**src/rtl/bus_reader.sv**
```systemverilog
// bus_reader: receive-side endpoint of the shared tri-stated data/tag bus.
// Samples the bus only while bus_valid is high, filters on tag, buffers
// accepted words in a circular FIFO and presents them over valid/ready.
// Keeps a sticky overflow flag and a saturating drop counter.
module bus_reader #(
    parameter int         DEPTH      = 4,
    parameter logic [1:0] MY_TAG     = 2'b01,
    parameter bit         ACCEPT_ALL = 1'b0
) (
    input  logic                     clk,
    input  logic                     rst,
    input  logic [63:0]              bus_data,
    input  logic [1:0]               bus_tag,
    input  logic                     bus_valid,
    output logic                     bus_stall,
    output logic [63:0]              out_data,
    output logic [1:0]               out_tag,
    output logic                     out_valid,
    input  logic                     out_ready,
    output logic                     overflow,
    input  logic                     clear_overflow,
    output logic [7:0]               drop_count,
    output logic [$clog2(DEPTH):0]   level
);
    localparam int AW = $clog2(DEPTH);
    localparam int LW = AW + 1;

    logic [63:0]   mem_data [DEPTH];
    logic [1:0]    mem_tag  [DEPTH];
    logic [AW-1:0] rd_ptr, wr_ptr;
    logic          full, match, push, pop, drop;

    // bus_valid gates the tag compare, so a floated tag with bus_valid=0
    // resolves to no match and never reaches any state.
    assign full      = (level == LW'(DEPTH));
    assign match     = bus_valid && (ACCEPT_ALL || (bus_tag == MY_TAG));
    assign out_valid = (level != '0);
    assign bus_stall = full;
    assign pop       = out_valid && out_ready;
    assign push      = match && (!full || pop);
    assign drop      = match && full && !pop;

    // Head of FIFO is always visible; stable while not popped.
    assign out_data  = mem_data[rd_ptr];
    assign out_tag   = mem_tag[rd_ptr];

    // Storage write; cleared on reset so the head reads 0 afterwards.
    always_ff @(posedge clk or posedge rst) begin
        if (rst) begin
            for (int i = 0; i < DEPTH; i++) begin
                mem_data[i] <= '0;
                mem_tag[i]  <= '0;
            end
        end else if (push) begin
            mem_data[wr_ptr] <= bus_data;
            mem_tag[wr_ptr]  <= bus_tag;
        end
    end

    // Pointers and occupancy; pointers wrap naturally at power-of-2 DEPTH.
    always_ff @(posedge clk or posedge rst) begin
        if (rst) begin
            rd_ptr <= '0;
            wr_ptr <= '0;
            level  <= '0;
        end else begin
            if (push) wr_ptr <= wr_ptr + AW'(1);
            if (pop)  rd_ptr <= rd_ptr + AW'(1);
            if (push && !pop)
                level <= level + LW'(1);
            else if (pop && !push)
                level <= level - LW'(1);
        end
    end

    // Overflow diagnostics; a clear in the same cycle as a drop wins.
    always_ff @(posedge clk or posedge rst) begin
        if (rst) begin
            overflow   <= 1'b0;
            drop_count <= '0;
        end else if (clear_overflow) begin
            overflow   <= 1'b0;
            drop_count <= '0;
        end else if (drop) begin
            overflow <= 1'b1;
            if (drop_count != 8'hFF)
                drop_count <= drop_count + 8'd1;
        end
    end
endmodule

```
**config.mk**
```make
export PLATFORM = asap7
export DESIGN_NAME = bus_reader
export DESIGN_NICKNAME = d
export VERILOG_FILES = /design/src/rtl/bus_reader.sv
export SDC_FILE = /design/constraint.sdc
export NUM_CORES = 1
export LEC_CHECK = 0
export BUFFER_PORTS_ARGS = -buffer_cell BUFx4_ASAP7_75t_R
export CORE_UTILIZATION = 60
export CORNER = BC
export CTS_CLUSTER_SIZE = 40
export DETAILED_ROUTE_END_ITERATION = 8
export HOLD_SLACK_MARGIN = 3.0
export PLACE_DENSITY = 0.82
export SYNTH_ARGS = -nofsm -noshare
export SYNTH_HDL_FRONTEND = slang
export SYNTH_SLANG_ARGS = --single-unit
```
**constraint.sdc**
```tcl
# times in ps, capacitances in fF
create_clock -name clk -period 1105 [get_ports clk]
set_input_delay 221 -clock clk [delete_from_list [all_inputs] [get_ports clk]]
set_output_delay 221 -clock clk [all_outputs]
set_load 0.5 [all_outputs]
```
# Word-level counts from Yosys, hierarchy flattened

Index checks and enable logic that the tools add are counted.

Logic and storage cells: 62
Flip-flop bits (word level): 280
Output and inout port bits: 80
Bits of input ports: 71

Reduce and logical (&&, ||, !) cells: 17
Mux-type cells: 19
Bitwise logic cells: 2
Eq/ne operators: 3
Magnitude comparators: 3
$add $sub $neg: 5

Operator list:

| cell                                                       | number |
|---|---|
| bitwise mux 256 bit                                        | 1 |
| 2-to-1 mux 64 bit                                          | 3 |
| binary-select mux 64 bit (select 2 bit)                    | 1 |
| demux 64 bit (select 2 bit)                                | 1 |
| 2-to-1 mux 8 bit                                           | 3 |
| adder 8 x 1 -> 8 bit, second input constant                | 1 |
| bitwise mux 8 bit                                          | 1 |
| logical AND 1 bit                                          | 8 |
| != test 8 bit, second input constant                       | 1 |
| >= comparator 3 bit, second input constant                 | 2 |
| 2-to-1 mux 2 bit                                           | 3 |
| 2-to-1 mux 3 bit                                           | 2 |
| NOT 2 -> 3 bit                                             | 2 |
| nonzero test 2 bit                                         | 3 |
| adder 2 x 1 -> 2 bit, second input constant                | 2 |
| binary-select mux 2 bit (select 2 bit)                     | 1 |
| demux 2 bit (select 2 bit)                                 | 1 |
| adder 3 x 1 -> 3 bit, second input constant                | 1 |
| == test 3 bit, second input constant                       | 1 |
| logical NOT 1 bit                                          | 3 |
| less-than comparator 3 x 1 -> 1 bit, second input constant | 1 |
| nonzero test 3 bit                                         | 1 |
| subtractor 3 x 1 -> 3 bit, second input constant           | 1 |
| == test 2 x 1 -> 1 bit, second input constant              | 1 |
| other kinds (3)                                            | 4 |

# Longest topological paths before layout

Gate-level depths: netlist of run 1.

Word-level depth: 8
Depth in mapped cells: 8
Gate-level depth less buffers: 5

# Worst setup path after synthesis of run 1

OpenSTA, ideal clock, no wires.

Path kind: input-to-reg
Start: input bus_tag[1]
End: register mem_data[131] (netlist bit)
Buffers on the path: 2
Data required time: 1090.3 ps
Cell stages on the path: 7
Setup time: 14.7 ps
Data arrival time: 358.5 ps
Path slack: 731.9 ps
Path through: INVx1 NAND3x1 OR4x1 BUFx2 BUFx3 NAND2x1 OA21x2

Longest elaborated chain between the ends: 3

Ends and longest elaborated chain:

| what                          | RTL line | text |
|---|---|---|
| start, declared               | 13       | `input logic [1:0] bus_tag,` |
| == test 2 x 1 -> 1 bit        | 36       | `assign match = bus_valid && (ACCEPT_ALL \|\| (bus_tag == MY_TAG));` |
| logical AND 1 bit             | 36       |  |
| logical AND 1 bit             | 40       | `assign push = match && (!full \|\| pop);` |
| end signal, assigned by index | 55       | `mem_data[wr_ptr] <= bus_data;` |
| end, declared                 | 28       | `logic [63:0] mem_data [DEPTH];` |

Every way passes these cells.
A chain may end at the register's enable or synchronous reset.

# Worst setup path in the final report of run 1

Start: register rd_ptr[1]
End: output out_data[29]

Longest elaborated chain between the ends: 4

Ends and longest elaborated chain:

| what                                                 | RTL line | text |
|---|---|---|
| start, declared                                      | 30       | `logic [AW-1:0] rd_ptr, wr_ptr;` |
| start signal, assigned                               | 68       | `if (pop) rd_ptr <= rd_ptr + AW'(1);` |
| NOT 2 -> 3 bit (not written as such)                 | 44       | `assign out_data = mem_data[rd_ptr];` |
| binary-select mux 64 bit (select 2 bit)              | 44       |  |
| 2-to-1 mux 64 bit (not written as such) (2 in a row) | 44       |  |
| end, declared                                        | 16       | `output logic [63:0] out_data,` |

Every way passes these cells. The select of a mux whose other input is x is not followed.

==> results.py, run 1 <==
metrics = {
    "outcome": {
        "outcome": "finished, final reports clean",
    },
    "setup_path": {
        "crit_type": "flop to output port",
        "arrival_ps": 333,
        "worstPathRequired_ps": 884,
        "critPathMaxFanout": 34,
        "start_kind": "flop",
        "end_kind": "output port",
    },
    "yosys": {
        "synth_top_area_share_pct": 50.6,
        "synth.most_common_cell": "NAND2x1",
        "synth.area.top_cells": "DFFASRHQNx1 (51%), NAND2x1 (14%), OA21x2 (13%)",
        "ys.flop_type": "DFFASRHQNx1",
        "syn-cell-area_um2": 210,
        "synth_cells": 1448,
        "ys_seq_area_share_pct": 50.6,
        "ys_ff_latch": 280,
        "ys_types": 26,
        "ys_async_sr_fraction_pct": 100,
        "synth_top_area_cell": "DFFASRHQNx1",
        "yosysWarnings": 1,
        "ys_top_cells_by_count": "NAND2x1 (329), DFFASRHQNx1 (280), OA21x2 (258)",
        "avgSynthCellArea_um2": 0.145,
    },
    "place": {
        "portBuffers": 150,
        "dp_hpwl_um": 2230,
        "gp_congestion": 0.550,
    },
    "pwr": {
        "p_leak_nw": 119,
        "pwr-share-seq_pct": 37.9,
        "p_clk_share_pct": 14.0,
        "p_sw_share_pct": 31.3,
        "combPwrFrac_pct": 48.0,
        "netSwitchingPower_mw": 0.646,
        "total_power_mw": 2.07,
        "irDropWorstVdd_uv": 3000,
        "cellPowerDensity_nw_per_um2": 8630,
        "internal-power_mw": 1.42,
    },
    "min_path": {
        "holdCritPathClass": "flop to flop",
    },
    "route": {
        "routedWlPerCell_um": 1.88,
        "drt-pass1-iter-count": 4,
        "drt_iter0_drc": 279,
        "route.detailed.drc": 0,
        "final_antenna_net_count": 0,
        "via_per_inst": 6.90,
        "num_vias": 13600,
        "routed_wl_um": 3710,
    },
    "cells_and_area": {
        "synthToLayoutAreaGrowth_pct": 14.1,
        "n_antenna_cell": 0,
        "drive_above_1_share_pct": 30.5,
        "final_util_pct": 70.1,
        "final_nets": 1886,
    },
    "global_routing": {
        "grt_pass1_wl_um": 6130,
        "first_global_vias": 12800,
        "grt_max_degree": 143,
        "grt_use_total_pct": 10.5,
        "grt_overflow": 0,
    },
    "clock_tree": {
        "clk_latency_ps": 75,
        "clock-sinks": 280,
        "clock_path_buffers": 3,
        "cts_buffers": 31,
        "clkTransAtPathRegs_ps": 13,
        "cts_tree": "built",
        "cts_setup_buffers": 0,
        "htreeDepth": 1,
        "clock-root-buffer": "BUFx4",
        "cts_resized": 0,
        "hold_buffers": 0,
    },
    "sta": {
        "final_max_slew_viol_count": 0,
        "hold_viol": 0,
        "fmax_ghz": 1.81,
        "fin_crit_sh_pct": 50.1,
        "rsz0062_at_grt": "no",
        "setup_tns_ps": 0,
        "skew_ps": 6.34,
        "holdWs_ps": 37.9,
        "worst_slew_pin_slew_ps": 264,
        "setup_viol": 0,
        "maxSlewHeadroom_pct": 17.6,
        "fin_crit_ps": 554,
    },
    "floorplanning": {
        "die_x_um": 20.7,
        "start_util_pct": 61.4,
        "die_h_um": 20.7,
        "core_area_um2": 342,
        "design.portCount": 151,
        "fp.dieArea_um2": 429,
        "rows": 68,
    },
    "job": {
        "maxCapViolCount": 0,
    },
}
==> final timing paths <==
check,to,from,cells past startpoint,slack [ps]
setup reg to reg,mem_data[236],level[0],5,727
min in group asynchronous,mem_data[101],rst,2,171
max in group asynchronous,mem_data[69],rst,3,756
setup / recovery,out_data[29],rd_ptr[1],5,551
hold reg to reg,mem_tag[2],mem_tag[2],1,38
hold / removal,mem_tag[2],mem_tag[2],1,38
==> through the flow <==
| stage | setup WS [ps] | cells | area [um2] |
|---|---|---|---|
| final | 551 | 1971 | 240 |
| after CTS | 555 | 1971 | 240 |
| after floorplan | 350 | 1727 | 222 |
| after global routing | 539 | 1971 | 240 |
| after global placement | 577 | 1918 | 232 |
| after detailed placement | 571 | 1918 | 232 |
==> sequential cells by signal (all words and copies together), names as in the netlist <==
| register | cells |
|---|---|
| wr_ptr | 2 |
| rd_ptr | 2 |
| level | 3 |
| overflow | 1 |
| mem_tag | 8 |
| drop_count | 8 |
| mem_data | 256 |
==> cell usage in the layout (no fill, tap or decap), types with 3 or more instances in the layout <==
master / n
BUFx6f: 7
BUFx4: 153
AND3x1: 8
NOR2x1: 70
OA211x2: 68
AND4x1: 4
OR3x1: 4
BUFx8: 32
AND2x2: 7
INVx1: 151
OR4x2: 4
DFFASRHQNx1: 280
XNOR2x2: 7
BUFx2: 17
AOI21x1: 4
TIEHIx1: 280
AO21x1: 135
NAND2x1: 329
BUFx3: 3
OA21x2: 258
==> worst max-delay path, cell delays in order, from the launching register on <==
cell         delay [ps]
DFFASRHQNx1          43
INVx1                63
BUFx3                49
OA211x2              47
AO21x1               18
BUFx4                19
==> power groups by stage <==
stage               logic (mW)  registers (mW)  clock network [mW]
floorplan                0.779           0.788                   0
global placement         0.976           0.789                   0
detailed placement       0.986           0.792                   0
CTS                      0.990           0.785               0.293
global route              1.04           0.795               0.305
finish                   0.993           0.784               0.290
==> final cells by class <==
type                       count  area [um2]
multi-input combinational    909        86.5
sequential                   280         106
tap                          136        3.97
tie                          280        12.2
clock buffer                  53        7.38
inverter                     153        6.75
timing repair buffer         160        16.6
fill                        1800         102
==> cell families after synthesis <==
family | after synthesis | share of synthesized area (%)
xor+xnor | 8 | 0.611
compound gates | 467 | 22.3
flops | 280 | 50.6
buf+inv | 258 | 8.24
simple gates | 434 | 18.3
other cells | 1 | 0.0208
==> routing by layer <==
layer / up-vias / global-route usage (%) / routed length (um)
M2: 7566 / 24.5 / 1300
M6: 0 / 0 / 0
M4: 119 / 2.67 / 417
M1: 5136 / - / -
M3: 779 / 22.0 / 1860
M5: 0 / 2.42 / 131
M7: - / 0 / 0
Note: power is estimated with default switching activity, not from simulation.
==> run 2: changes to the inputs <==
==> constraint.sdc (replaced) <==
# times in ps, capacitances in fF
create_clock -name clk -period 517 [get_ports clk]
set_input_delay 103.4 -clock clk [delete_from_list [all_inputs] [get_ports clk]]
set_output_delay 103.4 -clock clk [all_outputs]
set_load 0.5 [all_outputs]
==> results.py, run 2 (synthesis results as in run 1) <==
metrics = {
    "outcome": {
        "outcome": "finished, violations left",
        "violations": "slew limit",
    },
    "route": {
        "routed_wl_um": 3820,
        "wl_m4_um": 450,
        "drt-pass1-iter-count": 4,
        "route.detailed.drc": 0,
        "drt_iter0_drc": 308,
        "via_per_inst": 6.98,
        "final_antenna_net_count": 0,
        "routedWlPerCell_um": 1.91,
        "num_vias": 13900,
        "wl_m3_um": 1880,
        "wl_m2_um": 1370,
    },
    "clock_tree": {
        "cts_buffers": 34,
        "clock_path_buffers": 3,
        "clock-root-buffer": "BUFx4",
        "clkTransAtPathRegs_ps": 11,
        "cts_setup_buffers": 0,
        "hold_buffers": 0,
        "htreeDepth": 2,
        "clock-sinks": 280,
        "cts_resized": 0,
        "cts_tree": "built",
        "clk_latency_ps": 69,
    },
    "sta": {
        "final_max_slew_viol_count": 81,
        "fmax_ghz": 2.32,
        "maxSlewHeadroom_pct": -31.4,
        "fin_crit_ps": 431,
        "skew_ps": 4.82,
        "setup_tns_ps": 0,
        "hold_viol": 0,
        "setup_viol": 0,
        "fin_crit_sh_pct": 83.3,
        "rsz0062_at_grt": "no",
        "worst_slew_pin_slew_ps": 421,
    },
    "setup_path": {
        "critPathMaxStageDelay_ps": 83,
        "worst_path_max_delay_cell": "DFFASRHQNx1",
        "start_kind": "flop",
        "crit_type": "flop to output port",
        "crit_family": "flip-flops",
        "path_cells": "BUFx6f -> OA211x2 -> AO21x1 -> BUFx4",
        "end_kind": "output port",
        "worst-path-buf-inv": 2,
        "critPathMaxFanout": 67,
        "arrival_ps": 327,
        "worstPathRequired_ps": 414,
    },
    "cells_and_area": {
        "synthToLayoutAreaGrowth_pct": 15.7,
        "drive_above_1_share_pct": 31.3,
        "stdcell_count": 1993,
        "largest-register": "mem_data",
        "final_cell_mix": "NAND2x1 (329), DFFASRHQNx1 (280), TIEHIx1 (280)",
        "n_antenna_cell": 0,
        "final_nets": 1911,
        "largest_reg_flops": 256,
        "layout_commonest_cell": "NAND2x1",
        "largestRegisters": "mem_data (256), drop_count (8), mem_tag (8)",
    },
    "floorplanning": {
        "core_area_um2": 342,
        "design.portCount": 151,
        "fp.dieArea_um2": 429,
        "start_util_pct": 61.4,
        "rows": 68,
        "die_h_um": 20.7,
        "die_x_um": 20.7,
    },
    "pwr": {
        "p_leak_nw": 123,
        "irDropWorstVdd_uv": 5730,
        "total_power_mw": 4.47,
        "cellPowerDensity_nw_per_um2": 18400,
    },
    "global_routing": {
        "grt_overflow": 0,
        "grt_use_total_pct": 10.7,
        "first_global_vias": 12800,
        "grt_max_degree": 141,
        "grt_pass1_wl_um": 6240,
    },
    "place": {
        "dp_hpwl_um": 2480,
        "portBuffers": 150,
        "placedCellCount": 1940,
        "gp_congestion": 0.543,
    },
    "min_path": {
        "holdCritPathClass": "flop to flop",
    },
    "job": {
        "maxCapViolCount": 0,
    },
}
==> run 2: power by group <==
group / switching (mW) / internal (mW) / total, mW
Sequential: 0.315 / 1.37 / 1.69
Clock: 0.282 / 0.388 / 0.671
Combinational: 0.809 / 1.30 / 2.11
Total: 1.41 / 3.07 / 4.47
==> run 2: worst paths after layout <==
path                                 start            end  slack [ps]  cells after the start
worst min-delay path            mem_tag[6]     mem_tag[6]          38                      1
max in group asynchronous              rst  mem_data[132]         248                      3
worst max register to register    level[0]   mem_data[30]         204                      5
worst min register to register  mem_tag[6]     mem_tag[6]          38                      1
worst max-delay path             rd_ptr[0]     out_tag[1]          86                      4
min in group asynchronous              rst  mem_data[101]          52                      2
==> run 2: final cells by class <==
cell class | count | area (um2)
fillers | 1760 | 99.2
clock inverters | 1 | 0.321
tie cells | 280 | 12.2
flip-flops and latches | 280 | 106
repair buffers | 182 | 18.8
multi-input cells | 909 | 86.5
inverters | 153 | 6.78
well taps | 136 | 3.97
clock buffers | 52 | 8.02
==> run 2: routing by layer <==
| layer | up-vias | global-route usage [%] | share of wire, % |
|---|---|---|---|
| M1 | 5183 | - | - |
| M2 | 7722 | 26.1 | 36 |
| M3 | 894 | 21.9 | 49 |
| M4 | 120 | 2.45 | 12 |
| M5 | 0 | 2.44 | 3.1 |
| M6 | 0 | 0 | 0 |
| M7 | - | 0 | 0 |
==> run 2: through the flow <==
| stage | hold WS (ps) | cell area, um2 | util, % | setup slack, ps |
|---|---|---|---|---|
| 2_1_floorplan | 36.0 | 222 | - | 151 |
| 3_3_place_gp | 37.3 | 234 | 68.6 | 158 |
| 3_5_place_dp | 37.2 | 234 | 68.6 | 156 |
| 4_1_cts | 37.8 | 243 | 71.0 | 93.8 |
| 5_1_grt | 38.4 | 243 | 71.0 | 76.9 |
| 6_report | 37.9 | 243 | 71.0 | 86.2 |
==> run 2: worst reg2reg max path: cells and delay by family (launching register included) <==
family / cells / stage delay [ps]
AOI/OAI and AO/OA: 1 / 17
buffers and inverters: 1 / 70
DFF: 1 / 65
and+or+nand+nor: 3 / 147
==> run 3: changes to the inputs <==
--- a/config.mk
+++ b/config.mk
@@ -6,12 +6,12 @@
 export NUM_CORES = 1
 export LEC_CHECK = 0
 export BUFFER_PORTS_ARGS = -buffer_cell BUFx4_ASAP7_75t_R
-export CORE_UTILIZATION = 60
+export CORE_UTILIZATION = 54
 export CORNER = BC
 export CTS_CLUSTER_SIZE = 40
 export DETAILED_ROUTE_END_ITERATION = 8
 export HOLD_SLACK_MARGIN = 3.0
-export PLACE_DENSITY = 0.82
+export PLACE_DENSITY = 0.78
 export SYNTH_ARGS = -nofsm -noshare
 export SYNTH_HDL_FRONTEND = slang
 export SYNTH_SLANG_ARGS = --single-unit
==> constraint.sdc (replaced) <==
# times in ps, capacitances in fF
create_clock -name clk -period 350 [get_ports clk]
set_input_delay 70 -clock clk [delete_from_list [all_inputs] [get_ports clk]]
set_output_delay 70 -clock clk [all_outputs]
set_load 0.5 [all_outputs]
==> results.py, run 3 (synthesis results as in run 1) <==
metrics = {
    "outcome": {
        "outcome": "finished, final reports clean",
    },
    "setup_path": {
        "reg2reg_to": "mem_data[37]",
        "worst_path_max_delay_cell": "DFFASRHQNx1",
        "timing.rr.start": "level[0]",
        "arrival_ps": 277,
        "worstPathRequired_ps": 280,
        "crit_family": "compound AO/OA/AOI/OAI gates",
        "path_depth": 5,
        "end_kind": "output port",
        "critPathMaxStageDelay_ps": 52,
        "crit_type": "flop to output port",
        "setup.worst_path.end": "out_tag[1]",
        "r2r_slack_ps": 67,
        "path_cells": "BUFx3 -> BUFx6f -> OA211x2 -> AO21x1 -> BUFx4",
        "start_kind": "flop",
        "critPathMaxFanout": 62,
        "startpoint": "rd_ptr[0]",
        "worst-path-buf-inv": 3,
        "rr_worst_depth": 5,
    },
    "route": {
        "num_vias": 14000,
        "wl_m2_um": 1470,
        "via_per_inst": 6.96,
        "wl_m3_um": 1970,
        "final_antenna_net_count": 0,
        "wl_m4_um": 445,
        "routed_wl_um": 4010,
        "drt-pass1-iter-count": 3,
        "route.detailed.drc": 0,
        "routedWlPerCell_um": 1.99,
        "drt_iter0_drc": 349,
    },
    "sta": {
        "maxSlewHeadroom_pct": 48.3,
        "hold_viol": 0,
        "fin_crit_ps": 347,
        "holdWs_ps": 13.0,
        "worst_slew_pin_slew_ps": 165,
        "setup_viol": 0,
        "fin_crit_sh_pct": 99.1,
        "setup_tns_ps": 0,
        "rsz0062_at_grt": "no",
        "final_max_slew_viol_count": 0,
        "skew_ps": 4.18,
        "fmax_ghz": 2.88,
    },
    "global_routing": {
        "grt_pass1_wl_um": 6530,
        "grtUsagem3_pct": 20.4,
        "first_global_vias": 13000,
        "grt_use_total_pct": 10.2,
        "busiest_layer": "M2",
        "grt_max_degree": 77,
        "grt_overflow": 0,
        "use_m4_pct": 2.35,
        "use_m2_pct": 25.4,
    },
    "floorplanning": {
        "core_area_um2": 382,
        "rows": 72,
        "design.portCount": 151,
        "start_util_pct": 54.9,
        "fp.dieArea_um2": 472,
        "die_x_um": 21.7,
        "die_h_um": 21.7,
    },
    "pwr": {
        "irDropWorstVdd_uv": 5940,
        "p_leak_nw": 125,
        "cellPowerDensity_nw_per_um2": 27100,
        "p_sw_share_pct": 31.5,
        "combPwrFrac_pct": 47.4,
        "p_clk_share_pct": 15.3,
        "total_power_mw": 6.65,
        "internal-power_mw": 4.55,
        "netSwitchingPower_mw": 2.09,
        "pwr-share-seq_pct": 37.3,
    },
    "clock_tree": {
        "htreeDepth": 2,
        "clkTransAtPathRegs_ps": 12,
        "cts_tree": "built",
        "clock-root-buffer": "BUFx4",
        "clock-sinks": 280,
        "cts_buffers": 35,
        "clock_path_buffers": 3,
        "clk_latency_ps": 69,
    },
    "cells_and_area": {
        "final_nets": 1927,
        "largest_reg_flops": 256,
        "final_util_pct": 64.1,
        "layout_commonest_cell": "NAND2x1",
        "stdcell_count": 2018,
        "largestRegisters": "mem_data (256), drop_count (8), mem_tag (8)",
        "final_cell_mix": "NAND2x1 (329), DFFASRHQNx1 (280), TIEHIx1 (280)",
        "drive_above_1_share_pct": 32.0,
        "synthToLayoutAreaGrowth_pct": 16.6,
        "largest-register": "mem_data",
        "n_antenna_cell": 0,
    },
    "min_path": {
        "holdCritPathClass": "input port to flop",
    },
    "place": {
        "gp_congestion": 0.548,
        "portBuffers": 150,
        "dp_hpwl_um": 2680,
        "placedCellCount": 1961,
    },
    "job": {
        "maxCapViolCount": 0,
    },
}
## run 3: changes by cell type in the layout (fill, tap and decap cells not counted), sizes merged
| cell | before | now |
|---|---|---|
| BUF | 234 | 250 |
| CKINVDC | 1 | 0 |
| INV | 153 | 155 |
## run 3: layout make-up
type / count / area, um2
Clock buffer: 53 / 8.27
Clock inverter: 2 / 0.146
Fill cell: 1957 / 137
Inverter: 153 / 6.78
Multi-Input combinational cell: 909 / 86.5
Sequential cell: 280 / 106
Tap cell: 144 / 4.20
Tie cell: 280 / 12.2
Timing Repair Buffer: 197 / 20.5
## run 3: worst register-to-register path, stage by stage, from the launching register on
cell and delay [ps]:
DFFASRHQNx1 65, AND4x1 42, OR4x2 58, BUFx24 37
NAND2x1 47, OA21x2 18
## run 3: power groups by stage
stage	clock, mW	sequential (mW)	combinational [mW]
detailed placement	0	2.50	3.14
CTS	1.03	2.48	3.16
floorplan	0	2.46	2.46
global placement	0	2.50	3.11
global route	1.07	2.51	3.31
finish	1.02	2.48	3.15
## run 3: metal layers
layer | vias to the layer above | share of wire, %
M7 | - | 0
M6 | 0 | 0
M5 | 0 | 3.0
M4 | 134 | 11
M3 | 895 | 49
M2 | 7804 | 37
M1 | 5216 | -
## run 3: worst min path at each step
stage | from | endpoint | slack, ps | depth (start not counted)
after floorplan | mem_tag[0] | mem_tag[0] | 36 | 1
after global placement | mem_tag[6] | mem_tag[6] | 37 | 1
after detailed placement | mem_tag[2] | mem_tag[2] | 38 | 1
after CTS | clear_overflow | drop_count[5] | 9 | 2
after global routing | clear_overflow | drop_count[7] | 7 | 2
final | clear_overflow | drop_count[5] | 13 | 2
## run 3: repair_timing
| action | CTS | global route |
|---|---|---|
| endpoints found under the hold margin | 0 | 0 |
| resized for setup | 0 | 2 |
| setup buffers | 0 | 2 |
| setup endpoints to repair | 0 | 17 |
| hold buffers | 0 | 0 |
## run 3: stage by stage
step / worst slack [ps] / area [um2]
global route: 3.22 / 245
global placement: 60.6 / 236
detailed placement: 59.7 / 236
CTS: 4.17 / 245
floorplan: 17.0 / 222
finish: 3.20 / 245
